### config.mk
export PLATFORM = ihp-sg13g2
export DESIGN_NAME = hamming_code_encoder_7_4
export DESIGN_NICKNAME = d
export VERILOG_FILES = /design/src/rtl/hamming_code_encoder_7_4.sv
export SDC_FILE = /design/constraint.sdc
export NUM_CORES = 1
export LEC_CHECK = 0
export ABC_AREA = 0
export BUFFER_PORTS_ARGS = -buffer_cell sg13g2_buf_2
export CAP_MARGIN = 0
export CELL_PAD_IN_SITES_DETAIL_PLACEMENT = 1
export CELL_PAD_IN_SITES_GLOBAL_PLACEMENT = 2
export CORE_AREA = 20 20 83 86
export DETAILED_ROUTE_END_ITERATION = 6
export DIE_AREA = 0 0 103 106
export PLACE_DENSITY_LB_ADDON = 0.1
export SYNTH_ARGS = -nofsm -noshare
export SYNTH_HDL_FRONTEND = slang
export SYNTH_SLANG_ARGS = --single-unit
### constraint.sdc
create_clock -name clk -period 0.8 [get_ports clk]
set_clock_uncertainty 0.15 [all_clocks]
set_input_delay 0.04 -clock clk [delete_from_list [all_inputs] [get_ports clk]]
set_output_delay 0.04 -clock clk [all_outputs]
set_load 0.05 [all_outputs]
### src/rtl/hamming_code_encoder_7_4.sv
// Hamming(7,4) encoder with optional registered output stage (OUT_REG).
// Define HAM_ENC_SECDED_EN to add code_p0, the overall even-parity bit for (8,4) SECDED.
module hamming_code_encoder_7_4 #(
    parameter bit OUT_REG = 1'b1
) (
    input  logic       clk,
    input  logic       rst_n,
    input  logic       in_valid,
    input  logic [4:1] data_in,
    output logic       out_valid,
`ifdef HAM_ENC_SECDED_EN
    output logic       code_p0,
`endif
    output logic [7:1] code_out
);

    localparam int unsigned CODE_W = 7;

    // Parity bits cover the codeword positions whose index has bit 0, 1, 2 set.
    logic p1;
    logic p2;
    logic p3;
    logic [CODE_W:1] code_d;

    assign p1 = data_in[1] ^ data_in[2] ^ data_in[4];
    assign p2 = data_in[1] ^ data_in[3] ^ data_in[4];
    assign p3 = data_in[2] ^ data_in[3] ^ data_in[4];

    assign code_d = {data_in[4], data_in[3], data_in[2], p3, data_in[1], p2, p1};

`ifdef HAM_ENC_SECDED_EN
    logic p0_d;
    assign p0_d = ^code_d;
`endif

    generate
        if (OUT_REG) begin : g_reg
            logic [CODE_W:1] code_q;
            logic            valid_q;
`ifdef HAM_ENC_SECDED_EN
            logic            p0_q;
`endif

            // Capture only on valid so idle-cycle data never reaches the output.
            always_ff @(posedge clk or negedge rst_n) begin
                if (!rst_n) begin
                    code_q  <= '0;
                    valid_q <= 1'b0;
`ifdef HAM_ENC_SECDED_EN
                    p0_q    <= 1'b0;
`endif
                end else begin
                    valid_q <= in_valid;
                    if (in_valid) begin
                        code_q <= code_d;
`ifdef HAM_ENC_SECDED_EN
                        p0_q   <= p0_d;
`endif
                    end
                end
            end

            assign code_out  = code_q;
            assign out_valid = valid_q;
`ifdef HAM_ENC_SECDED_EN
            assign code_p0   = p0_q;
`endif
        end else begin : g_comb
            assign code_out  = code_d;
            assign out_valid = in_valid;
`ifdef HAM_ENC_SECDED_EN
            assign code_p0   = p0_d;
`endif
        end
    endgenerate

endmodule

### ihp-sg13g2_excerpts/config.mk
# Excerpt of ihp-sg13g2/config.mk
# The design's config.mk overrides what is set with ?=.
export DONT_USE_CELLS += \
sg13g2_lgcp_1 \
sg13g2_sighold \
sg13g2_slgcp_1 \
sg13g2_dfrbp_2
export IO_PLACER_V ?= Metal2
export IO_PLACER_H ?= Metal3
export MIN_ROUTING_LAYER    ?= Metal2
export MAX_ROUTING_LAYER    ?= Metal5
### ihp-sg13g2_excerpts/tech.lef
# Excerpt of ihp-sg13g2/lef/sg13g2_tech.lef
LAYER Metal1
  TYPE ROUTING ;
  DIRECTION HORIZONTAL ;
  PITCH 0.42 ;
  WIDTH 0.16 ;
END Metal1
LAYER Metal2
  TYPE ROUTING ;
  DIRECTION VERTICAL ;
  PITCH 0.48 ;
  WIDTH 0.20 ;
END Metal2
LAYER Metal3
  TYPE ROUTING ;
  DIRECTION HORIZONTAL ;
  PITCH 0.42 ;
  WIDTH 0.20 ;
END Metal3
LAYER Metal4
  TYPE ROUTING ;
  DIRECTION VERTICAL ;
  PITCH 0.48 ;
  WIDTH 0.20 ;
END Metal4
LAYER Metal5
  TYPE ROUTING ;
  DIRECTION HORIZONTAL ;
  PITCH 0.42 ;
  WIDTH 0.20 ;
END Metal5
# Excerpt of ihp-sg13g2/lef/sg13g2_stdcell.lef
SITE CoreSite
  CLASS CORE ;
  SIZE 0.48 BY 3.78 ;
END CoreSite
### ihp-sg13g2_excerpts/setRC.tcl
# Excerpt of ihp-sg13g2/setRC.tcl
# kohm/um and pF/um, for estimates until the routed wires are extracted.
set_layer_rc -layer Metal2 -resistance 2.53519E-03 -capacitance 1.69121E-04
set_layer_rc -layer Metal3 -resistance 1.54329E-03 -capacitance 1.82832E-04
set_layer_rc -layer Metal4 -resistance 6.31424E-04 -capacitance 1.66454E-04
set_layer_rc -layer Metal5 -resistance 6.84051E-04 -capacitance 8.57431E-05
set_wire_rc -signal -resistance 2.07259E-03 -capacitance 1.73072E-04
set_wire_rc -clock -resistance 2.48603E-03 -capacitance 1.44812E-04
### ihp-sg13g2_excerpts/cells.lib
/* Excerpt of the cell library that the flow read, with its values unchanged. Cells: for some kinds
   of gate, the type with the most total area after synthesis of run 1. It also covers part of the
   worst setup path after layout of run 1. Delay tables are given for some arcs of that path.
   Everything else is left out. */
/* ihp-sg13g2/lib/sg13g2_stdcell_typ_1p20V_25C.lib */
library (sg13g2_stdcell_typ_1p20V_25C) {
  delay_model : table_lookup;
  capacitive_load_unit (1,pf);
  leakage_power_unit : "1pW";
  time_unit : "1ns";
  voltage_unit : "1V";
  nom_temperature : 25;
  nom_voltage : 1.2;
  operating_conditions (sg13g2_stdcell_typ_1p20V_25C) {
    process : 1;
    temperature : 25;
    voltage : 1.2;
  }
  lu_table_template (TIMING_DELAY_7x7ds1) {
    variable_1 : input_net_transition;
    variable_2 : total_output_net_capacitance;
  }
  cell (sg13g2_buf_2) {
    area : 9.072;
    cell_leakage_power : 181.545;
    pin (X) {
      direction : "output";
      function : "A";
    }
    pin (A) {
      direction : "input";
      capacitance : 0.00261926;
      rise_capacitance : 0.002663;
      fall_capacitance : 0.00257552;
    }
  }
  cell (sg13g2_dfrbpq_1) {
    area : 48.9888;
    cell_leakage_power : 510.516;
    pin (Q) {
      direction : "output";
      function : "IQ";
    }
    pin (CLK) {
      direction : "input";
      capacitance : 0.00276968;
      rise_capacitance : 0.00296935;
      fall_capacitance : 0.00253673;
    }
    pin (D) {
      direction : "input";
      capacitance : 0.00141962;
      rise_capacitance : 0.00140953;
      fall_capacitance : 0.00142972;
    }
    pin (RESET_B) {
      direction : "input";
      capacitance : 0.00508666;
      rise_capacitance : 0.00509659;
      fall_capacitance : 0.00507838;
    }
    ff (IQ,IQN) {
      clear : "RESET_B'";
      clocked_on : "CLK";
      next_state : "D";
    }
  }
  cell (sg13g2_dlygate4sd3_1) {
    area : 16.3296;
    pin (X) {
      direction : "output";
      function : "A";
      timing () {
        related_pin : "A";
        timing_sense : positive_unate;
        timing_type : combinational;
        cell_fall (TIMING_DELAY_7x7ds1) {
          index_1 ("0.0186, 0.0966, 0.174, 0.3294, 0.6408, 1.263, 2.5074");
          index_2 ("0.001, 0.0234, 0.039, 0.0648, 0.108, 0.18, 0.3");
          values ( \
            "0.35893, 0.437052, 0.476526, 0.536837, 0.634141, 0.794506, 1.061", \
            "0.402075, 0.480173, 0.51913, 0.579847, 0.677245, 0.837373, 1.10383", \
            "0.438218, 0.516379, 0.555918, 0.616099, 0.71346, 0.873871, 1.14025", \
            "0.499116, 0.577275, 0.61644, 0.677031, 0.774362, 0.93469, 1.20117", \
            "0.593103, 0.671387, 0.710501, 0.770994, 0.868489, 1.02876, 1.29527", \
            "0.727564, 0.805561, 0.84478, 0.905353, 1.00285, 1.16316, 1.42966", \
            "0.90967, 0.988401, 1.02775, 1.08858, 1.18601, 1.34632, 1.61288" \
          );
        }
      }
    }
    pin (A) {
      direction : "input";
      capacitance : 0.00150175;
      rise_capacitance : 0.00148316;
      fall_capacitance : 0.00152035;
    }
  }
  cell (sg13g2_mux2_1) {
    area : 18.144;
    cell_leakage_power : 246.339;
    pin (X) {
      direction : "output";
      function : "(!S*A0)+(S*A1)";
    }
    pin (A0) {
      direction : "input";
      capacitance : 0.00278055;
      rise_capacitance : 0.00282301;
      fall_capacitance : 0.00273808;
    }
    pin (A1) {
      direction : "input";
      capacitance : 0.00288461;
      rise_capacitance : 0.0029269;
      fall_capacitance : 0.00284232;
    }
    pin (S) {
      direction : "input";
      capacitance : 0.00505031;
      rise_capacitance : 0.00509659;
      fall_capacitance : 0.00500403;
    }
  }
  cell (sg13g2_mux2_2) {
    area : 19.9584;
    pin (X) {
      direction : "output";
      function : "(!S*A0)+(S*A1)";
      timing () {
        related_pin : "A1";
        timing_sense : positive_unate;
        timing_type : combinational;
        cell_fall (TIMING_DELAY_7x7ds1) {
          index_1 ("0.0186, 0.0966, 0.174, 0.3294, 0.6408, 1.263, 2.5074");
          index_2 ("0.001, 0.0468, 0.078, 0.1296, 0.216, 0.36, 0.6");
          values ( \
            "0.117097, 0.20561, 0.244723, 0.305047, 0.40191, 0.561859, 0.827866", \
            "0.1503, 0.239162, 0.278747, 0.338701, 0.435686, 0.595757, 0.861901", \
            "0.178017, 0.268907, 0.308448, 0.368704, 0.465944, 0.625961, 0.892192", \
            "0.221071, 0.316842, 0.357216, 0.418024, 0.515418, 0.675721, 0.941462", \
            "0.28414, 0.390032, 0.431855, 0.493296, 0.591081, 0.751658, 1.01794", \
            "0.367274, 0.490559, 0.535376, 0.600627, 0.697972, 0.85806, 1.12451", \
            "0.484591, 0.629114, 0.680247, 0.748529, 0.849482, 1.01056, 1.27616" \
          );
        }
      }
    }
    pin (A0) {
      direction : "input";
      capacitance : 0.00277208;
      rise_capacitance : 0.00281155;
      fall_capacitance : 0.0027326;
    }
    pin (A1) {
      direction : "input";
      capacitance : 0.00287527;
      rise_capacitance : 0.00291488;
      fall_capacitance : 0.00283566;
    }
    pin (S) {
      direction : "input";
      capacitance : 0.00504218;
      rise_capacitance : 0.0050886;
      fall_capacitance : 0.00499575;
    }
  }
  cell (sg13g2_xnor2_1) {
    area : 14.5152;
    cell_leakage_power : 194.767;
    pin (Y) {
      direction : "output";
      function : "!(A^B)";
    }
    pin (A) {
      direction : "input";
      capacitance : 0.00562179;
      rise_capacitance : 0.00565498;
      fall_capacitance : 0.0055886;
    }
    pin (B) {
      direction : "input";
      capacitance : 0.00508831;
      rise_capacitance : 0.00510961;
      fall_capacitance : 0.00506701;
    }
  }
}
After elaboration in Yosys (flattened, before gate mapping)

Cells that the tools add are included.

Flip-flop bits (word level): 8
Logic and storage cells: 8

Bitwise operators: 6

Operators by type and width:

| cell      | count |
|---|---|
| 1-bit XOR | 6 |

Depth between registers and ports, before layout

Gate-level depths: netlist of run 1.

Depth after elaboration: 2
Depth in mapped cells: 3

Worst setup path after synthesis of run 1

OpenSTA, ideal clock, no wires.

Kind: reg-to-reg
Start point: register, netlist name code_out[7]
End point: register g_reg.code_q (netlist bit code_out[7])
Library setup time: 119 ps
Arrival: 462 ps
Slack: 69 ps
Stages on the path, launching flop included: 2
Buffers on the path: 0
Clock period less this slack: 731 ps
Cell sequence: dfrbpq_1 mux2_2

RTL lines:

| what                 | line | source |
|---|---|---|
| to (signal assigned) | 55   | `code_q <= code_d;` |
| to (decl)            | 38   | `logic [CODE_W:1] code_q;` |

Worst setup path in the final report of run 1

Start point: input data_in[4] (netlist bit)
End point: register g_reg.code_q (netlist bit code_out[7])

RTL lines:

| what        | line | source |
|---|---|---|
| from (decl) | 9    | `input logic [4:1] data_in,` |

No word-level cell between the ends.

Cells and area after synthesis of run 1, for the excerpt's cell types

Cells by type:

| cell      | count | area of all instances (µm²) |
|---|---|---|
| dfrbpq_1  | 8     | 391.9 |
| mux2_1    | 6     | 108.9 |
| xnor2_1   | 5     | 72.6 |
| mux2_2    | 1     | 20.0 |
| buf_2     | 1     | 9.1 |
| all cells | 21    | 602.4 |

Cell delays on the worst setup path of the routed design of run 1

Extracted parasitics: loads include the wires, and delays are computed at the effective capacitance, not at the whole load.

Kind: input-to-reg
Input arrival: 0.0400 ns

Arcs:

| cell          | pins    | edges        | input wire delay (ns) | input transition (ns) | fanout | load (pF) | cell delay (ns) |
|---|---|---|---|---|---|---|---|
| buf_2         | A -> X  | fall -> fall | 0.0000                | 0.0001                | 3      | 0.0168    | 0.0734 |
| dlygate4sd3_1 | A -> X  | fall -> fall | 0.0002                | 0.0370                | 1      | 0.0043    | 0.3806 |
| mux2_2        | A1 -> X | fall -> fall | 0.0000                | 0.0405                | 1      | 0.0019    | 0.1282 |

Arrival: 0.6225 ns
Required time: 0.6893 ns
Slack: 0.0668 ns

==> run_results.csv, run 1 <==
group,metric,value,unit
routing,wl_metal2,687,µm
worst_setup_path,path_delay_family,"buffers and inverters",
floorplanning,core,3770,µm²
clock_tree,hold_buffers,6,
placed_design,hpwl,1030,µm
global_routing,grt_usage,1.79,%
floorplanning,rows,16,
finish,finalNetCount,52,
synth,syn-num-nets,28,
clock_tree,htreeDepth,1,
worst_setup_path,cp_data_required_time,0.69,ns
synth,netlist_instances,21,
global_routing,antenna_found_initial,0,
routing,antenna_left,0,
sta,drv_fanout,0,
synth,synth_commonest_cells,"dfrbpq_1 (8), mux2_1 (6), xnor2_1 (5), buf_2 (1), mux2_2 (1)",
power_and_ir_drop,vdd_drop_max,0.00353,V
floorplanning,die_w,103,µm
finish,area_growth,40.4,%
sta,rsz0062_at_grt,"no",
finish,fillers,279,
placed_design,port_buffers,14,
routing,drt_iter0_markers,9,
sta,fin_crit_sh,91.7,%
flow_run,drv_cap,0,
global_routing,grt_pass1_wl,1830,µm
routing,via_per_inst,4.88,
min_path,min_path_type,"input pin to flop",
synth,yosys_warnings,1,
synth,ys_ff_latch,8,
synth,synth_most_common_cell,"dfrbpq_1",
power_and_ir_drop,p_leak,0.185,µW
clock_tree,insertion_delay,0.15,ns
routing,first_pass_iters,3,
clock_tree,root_buffer,"buf_2",
sta,worst_slew_pin_slew,0.123,ns
worst_setup_path,cp_slowest_cell,"dlygate4sd3_1",
clock_tree,numCtsBuffers,3,
global_routing,grt_max_degree,9,
routing,wl_metal3,575,µm
synth,synth_top_area_share,65.1,%
floorplanning,ios,15,
placed_design,place_congestion,0.497,
synth,syn_avg_cell_area,28.7,µm²
synth,yosysUniqueCellTypes,5,
worst_setup_path,crit_chain,"buf_2 > dlygate4sd3_1 > mux2_2",
sta,drv_slew,0,
clock_tree,clk_pin_slew_worst_paths,0.05,ns
synth,seq_area_frac_synth,65.1,%
routing,finalWirelength,1260,µm
floorplanning,initial_core_util,16.0,%
global_routing,grt_pass1_vias,265,
sta,setup_viol,0,
routing,wire_per_inst,29.4,µm
power_and_ir_drop,power_density,1160,nW/µm²
floorplanning,tap_cells,0,
worst_setup_path,worstSetupStartpointType,"input pin",
routing,num_vias,210,
worst_setup_path,arrival,0.62,ns
sta,fmax,1.36,GHz
clock_tree,postCtsSetupRepairBufs,0,
worst_setup_path,worstSetupPathType,"input pin to flop",
global_routing,grt-ovfl-total,0,
sta,maxSlewHeadroom,95.1,%
sta,fin_crit,0.733,ns
floorplanning,die_h,106,µm
clock_tree,cts_tree,"done",
routing,drc,0,
clock_tree,max-clock-path-buffers,2,
worst_setup_path,cp-end-kind,"flop",
synth,syn_area,602,µm²
sta,tns,0,ns
clock_tree,clock_sinks,8,
clock_tree,post_cts_resized,0,
synth,netlist_top_cells_area,"dfrbpq_1 (65%), mux2_1 (18%), xnor2_1 (12%)",
worst_setup_path,critical-path-max-stage-delay,0.38,ns
sta,hold_viol,0,
status,status,"finished, final reports clean",
worst_setup_path,crit_path_max_fanout,3,
routing,route.metal4.wl,0,µm
finish,post_route_cells_drive_above_1_share,41.9,%
finish,n_antenna_cell,0,
synth,yosysTopAreaCell,"dfrbpq_1",
finish,finish.utilization,22.4,%
synth,synth_ff_type,"dfrbpq_1",
worst_setup_path,crit_buf_inv,2,
floorplanning,die_area,10900,µm²
logic make-up after synthesis:
family                 synth area share (%)
XOR/XNOR                               12.0
flip-flops                             65.1
multiplexers                           21.4
buffers and inverters                  1.51
final cells by class:
type / instances / area (µm²) / share of cell area [%]
Clock buffer: 3 / 27.2 / 3.22
Timing Repair Buffer: 20 / 225 / 26.6
Sequential cell: 8 / 392 / 46.4
Multi-Input combinational cell: 12 / 201 / 23.8
sequential cells by signal, summed over array words and instances, names as in the netlist:
signal / count
code_out: 7
out_valid: 1
power breakdown:
group / internal [µW] / switching [µW]
clock network: 74.1 / 84.2
registers: 592 / 16.0
logic: 88.3 / 126
per-stage QoR:
step                hold WS (ns)  instances  power, µW  setup WS (ns)  instance area [µm²]
floorplan                -0.0778         21        748         0.0689                  602
global placement          0.0713         34        819         0.0226                  720
detailed placement        0.0726         34        819         0.0372                  720
CTS                       0.0195         43        991         0.0737                  846
global route              0.0159         43       1020         0.0668                  846
finish                    0.0204         43        981         0.0668                  846
routing by layer:
layer / vias up / GRT usage, % / share of wire, %
Metal5: - / 0 / 0
Metal4: 0 / 0 / 0
Metal1: 121 / - / -
Metal2: 89 / 4.55 / 54
Metal3: 0 / 2.86 / 46
placed cells by master, fill, tap and decap left out:
master         Yosys  final
dfrbpq_1           8      8
xnor2_1            5      5
buf_2              1     17
mux2_1             6      6
mux2_2             1      1
dlygate4sd3_1      0      6
worst paths after layout:
path	from	to	slack, ns	depth (start not counted)
worst min-delay path	in_valid	code_out[6]$_DFFE_PN0P_	0.02	2
worst max-delay path	data_in[4]	code_out[7]$_DFFE_PN0P_	0.07	3
max in group asynchronous	rst_n	code_out[1]$_DFFE_PN0P_	0.13	2
worst min register to register	code_out[4]$_DFFE_PN0P_	code_out[4]$_DFFE_PN0P_	0.17	1
worst max register to register	code_out[7]$_DFFE_PN0P_	code_out[7]$_DFFE_PN0P_	0.23	1
min in group asynchronous	rst_n	code_out[6]$_DFFE_PN0P_	0.35	2
No activity file was read; power rests on OpenSTA's default activity.
==> inputs of run 2 (changes only) <==
==> constraint.sdc (replaced) <==
create_clock -name clk -period 0.8 [get_ports clk]
set_clock_uncertainty 0.15 [all_clocks]
set_input_delay 0.12 -clock clk [delete_from_list [all_inputs] [get_ports clk]]
set_output_delay 0.12 -clock clk [all_outputs]
set_load 0.05 [all_outputs]
==> run_results.csv, run 2 (synthesized netlist as in run 1, its figures left out) <==
group,metric,value,unit
status,status,"finished, final reports clean",
floorplanning,die_h,106,µm
clock_tree,insertion_delay,0.15,ns
min_path,min-delay-start,"data_in[2]",
sta,fmax,1.31,GHz
finish,largest_reg_flops,7,
floorplanning,die_w,103,µm
finish,multi_input_area,201,µm²
worst_setup_path,path_delay_family,"flip-flops",
global_routing,grt-ovfl-total,0,
sta,fin_crit,0.761,ns
clock_tree,postCtsSetupRepairBufs,0,
worst_setup_path,cp_slowest_cell,"dfrbpq_1",
placed_design,port_buffers,14,
clock_tree,clock_sinks,8,
finish,area_growth,33.1,%
finish,n_antenna_cell,0,
sta,hold_viol,0,
floorplanning,core,3770,µm²
worst_setup_path,crit_chain,"buf_2",
worst_setup_path,crit_path_max_fanout,2,
floorplanning,initial_core_util,16.0,%
worst_setup_path,arrival,0.49,ns
routing,drt_iter0_markers,22,
power_and_ir_drop,p_leak,0.187,µW
worst_setup_path,cp_data_required_time,0.53,ns
global_routing,antenna_found_initial,0,
global_routing,use_metal4,0,%
sta,maxSlewHeadroom,94.7,%
finish,post_route_cells_drive_above_1_share,43.9,%
worst_setup_path,startpoint,"code_out[5]$_DFFE_PN0P_",
clock_tree,max-clock-path-buffers,2,
global_routing,grt_usage,1.84,%
routing,drc,0,
finish,finalNetCount,50,
routing,finalWirelength,1310,µm
routing,antenna_left,0,
min_path,min_path_type,"input pin to flop",
sta,setup_slack,0.0389,ns
clock_tree,htreeDepth,1,
clock_tree,numCtsBuffers,3,
floorplanning,rows,16,
global_routing,gr-usage-metal3,2.86,%
sta,worst_slew_pin_slew,0.133,ns
placed_design,place_ws,-0.0401,ns
power_and_ir_drop,vdd_drop_max,0.00494,V
sta,rsz0062_at_grt,"no",
floorplanning,tap_cells,0,
routing,num_vias,206,
routing,via_per_inst,5.02,
routing,first_pass_iters,2,
global_routing,grt_max_degree,9,
floorplanning,ios,15,
global_routing,grt_use_metal2,4.78,%
routing,wire_per_inst,32.0,µm
placed_design,place_congestion,0.502,
finish,finish.utilization,21.3,%
clock_tree,cts_tree,"done",
finish,layout_common_cells,"buf_2 (14), dfrbpq_1 (8), mux2_1 (6)",
global_routing,grt_pass1_vias,254,
sta,drv_slew,0,
sta,fin_crit_sh,95.1,%
worst_setup_path,worstSetupPathType,"flop to output port",
worst_setup_path,crit_buf_inv,1,
global_routing,grt_pass1_wl,1890,µm
floorplanning,die_area,10900,µm²
global_routing,busiest_layer,"Metal2",
sta,setup_viol,0,
worst_setup_path,cp-end-kind,"output port",
placed_design,hpwl,1070,µm
finish,final_common_cell,"buf_2",
finish,seq_area,392,µm²
power_and_ir_drop,power_density,1220,nW/µm²
clock_tree,clk_pin_slew_worst_paths,0.05,ns
flow_run,drv_cap,0,
worst_setup_path,critical-path-max-stage-delay,0.19,ns
finish,fillers,281,
sta,drv_fanout,0,
worst_setup_path,r2r-start,"code_out[7]$_DFFE_PN0P_",
worst_setup_path,worstSetupStartpointType,"flop",
clock_tree,root_buffer,"buf_2",
run 2: final timing paths:
check                                           to  slack (ns)  cells after the start
max in group asynchronous  code_out[7]$_DFFE_PN0P_        0.39                      1
hold reg to reg            code_out[4]$_DFFE_PN0P_        0.17                      1
setup / recovery                       code_out[5]        0.04                      1
hold / removal             code_out[5]$_DFFE_PN0P_        0.02                      2
min in group asynchronous  code_out[6]$_DFFE_PN0P_        0.08                      1
setup reg to reg           code_out[7]$_DFFE_PN0P_        0.23                      1
run 2: power breakdown:
| group | total, µW | internal [µW] | switching, µW |
|---|---|---|---|
| Sequential | 608 | 592 | 16.7 |
| Combinational | 214 | 87.7 | 127 |
| Clock | 156 | 74.1 | 81.8 |
run 2: per-stage QoR:
stage                     instance area [µm²]  TNS, ns  std cells  hold slack [ns]  total power (µW)
after global routing                      802        0         41           0.0195              1010
after floorplan                           602        0         21          0.00223               748
after global placement                    742  -0.0630         37            0.152               822
final                                     802        0         41           0.0233               979
after detailed placement                  742  -0.0716         37            0.154               823
after CTS                                 786        0         41           0.0244               980
run 2: per-layer routing:
metal | wire length (µm) | up-vias
Metal5 | 0 | -
Metal4 | 9 | 0
Metal3 | 578 | 2
Metal2 | 722 | 86
Metal1 | - | 118
run 2: timing repair:
item,4_1_cts,5_1_grt
hold buffers,1,0
endpoints found under the setup margin,0,3
hold endpoints to repair,1,0
resized for setup,0,3
run 2: area by class of cell:
| cell class | count | share of cell area, % |
|---|---|---|
| multi-input combinational | 12 | 25.1 |
| sequential | 8 | 48.9 |
| clock buffer | 3 | 3.39 |
| timing repair buffer | 18 | 22.6 |
==> inputs of run 3 (changes only) <==
CELL_PAD_IN_SITES_DETAIL_PLACEMENT = 0   (was 1)
CELL_PAD_IN_SITES_GLOBAL_PLACEMENT = 1   (was 2)
==> run_results.csv, run 3 (synthesized netlist as in run 1, its figures left out) <==
group,metric,value,unit
sta,drv_fanout,0,
worst_setup_path,r2r_end,"code_out[7]$_DFFE_PN0P_",
clock_tree,root_buffer,"buf_2",
power_and_ir_drop,vdd_drop_max,0.00287,V
finish,n_antenna_cell,0,
worst_setup_path,path_delay_family,"flip-flops",
power_and_ir_drop,p_leak,0.187,µW
routing,first_pass_iters,2,
worst_setup_path,critical-path-max-stage-delay,0.20,ns
worst_setup_path,reg2regPathDepth,1,
finish,layout_common_cells,"buf_2 (14), dfrbpq_1 (8), mux2_1 (6)",
finish,design_area,809,µm²
sta,maxSlewHeadroom,94.4,%
global_routing,grt_pass1_wl,1760,µm
clock_tree,postCtsSetupRepairBufs,0,
routing,finalWirelength,1230,µm
worst_setup_path,startpoint,"code_out[2]$_DFFE_PN0P_",
worst_setup_path,worstSetupPathType,"flop to output port",
worst_setup_path,worstSetupStartpointType,"flop",
floorplanning,die_w,103,µm
clock_tree,clk_pin_slew_worst_paths,0.05,ns
min_path,min_path_type,"input pin to asynchronous set/reset pin",
sta,drv_slew,0,
floorplanning,die_area,10900,µm²
finish,largest_reg_flops,7,
worst_setup_path,crit_buf_inv,1,
placed_design,place_congestion,0.496,
floorplanning,rows,16,
clock_tree,cts_tree,"done",
sta,tns,0,ns
worst_setup_path,cp_data_required_time,0.53,ns
finish,post_route_cells_drive_above_1_share,42.9,%
floorplanning,tap_cells,0,
status,status,"finished, final reports clean",
finish,finalNetCount,51,
worst_setup_path,r2r-start,"code_out[7]$_DFFE_PN0P_",
global_routing,grt_max_degree,9,
worst_setup_path,arrival,0.51,ns
global_routing,antenna_found_initial,0,
flow_run,drv_cap,0,
sta,fin_crit,0.776,ns
sta,worst_slew_pin_slew,0.140,ns
floorplanning,initial_core_util,16.0,%
finish,final_common_cell,"buf_2",
worst_setup_path,cp_slowest_cell,"dfrbpq_1",
sta,fmax,1.29,GHz
global_routing,grt-ovfl-total,0,
clock_tree,htreeDepth,1,
routing,wire_per_inst,29.4,µm
floorplanning,die_h,106,µm
worst_setup_path,cp-end-kind,"output port",
worst_setup_path,crit_path_max_fanout,2,
clock_tree,numCtsBuffers,3,
sta,rsz0062_at_grt,"no",
finish,fillers,274,
floorplanning,core,3770,µm²
global_routing,grt_pass1_vias,248,
routing,via_per_inst,4.69,
clock_tree,insertion_delay,0.15,ns
power_and_ir_drop,power_density,1220,nW/µm²
worst_setup_path,regToRegSetupSlack,0.22,ns
global_routing,grt_usage,1.76,%
clock_tree,clock_sinks,8,
floorplanning,ios,15,
placed_design,port_buffers,14,
routing,drt_iter0_markers,1,
routing,antenna_left,0,
worst_setup_path,crit_chain,"buf_2",
sta,fin_crit_sh,96.9,%
finish,area_growth,34.3,%
clock_tree,max-clock-path-buffers,2,
placed_design,place_area,749,µm²
sta,hold_viol,0,
routing,drc,0,
sta,setup_viol,0,
routing,num_vias,197,
==> run 3: how the worst max path moves through the flow <==
stage               depth (start not counted)  slack [ns]                      end
finish                                      1        0.02              code_out[2]
detailed placement                          4       -0.02  code_out[4]$_DFFE_PN0P_
CTS                                         1        0.02              code_out[1]
global route                                1      0.0007              code_out[2]
floorplan                                   1        0.07  code_out[7]$_DFFE_PN0P_
global placement                            4       -0.01  code_out[4]$_DFFE_PN0P_
==> run 3: timing repair <==
action	4_1_cts	5_1_grt
gates resized for setup	0	3
hold endpoints to repair	1	0
hold buffers	1	0
setup endpoints to repair	0	3
==> run 3: area by class of cell <==
cell class,instances,area [µm²],share of cell area (%)
Multi-Input combinational cell,12,201,24.9
Sequential cell,8,392,48.4
Clock buffer,3,27.2,3.36
Timing Repair Buffer,19,189,23.3
==> run 3: power by group <==
group | internal [µW] | total (µW) | switching, µW
sequential | 591 | 608 | 17.0
combinational | 88.4 | 215 | 126
clock | 74.2 | 163 | 88.6
==> run 3: metal layers <==
metal	share of wire, %	wire (µm)	track usage [%]	vias to the layer above
Metal5	0	0	0	-
Metal4	0	0	0	0
Metal3	51	625	3.13	0
Metal2	49	608	4.05	78
Metal1	-	-	-	119
==> run 3: per-stage QoR <==
| stage | hold slack (ns) | utilization, % | power [µW] | instances | worst slack (ns) |
|---|---|---|---|---|---|
| 2_1_floorplan | 0.00223 | - | 748 | 21 | 0.0689 |
| 3_3_place_gp | 0.150 | 19.9 | 821 | 38 | -0.0127 |
| 3_5_place_dp | 0.152 | 19.9 | 821 | 38 | -0.0207 |
| 4_1_cts | 0.0719 | 21.0 | 985 | 42 | 0.0167 |
| 5_1_grt | 0.0732 | 21.4 | 1020 | 42 | 0.000659 |
| 6_report | 0.0759 | 21.4 | 986 | 42 | 0.0244 |
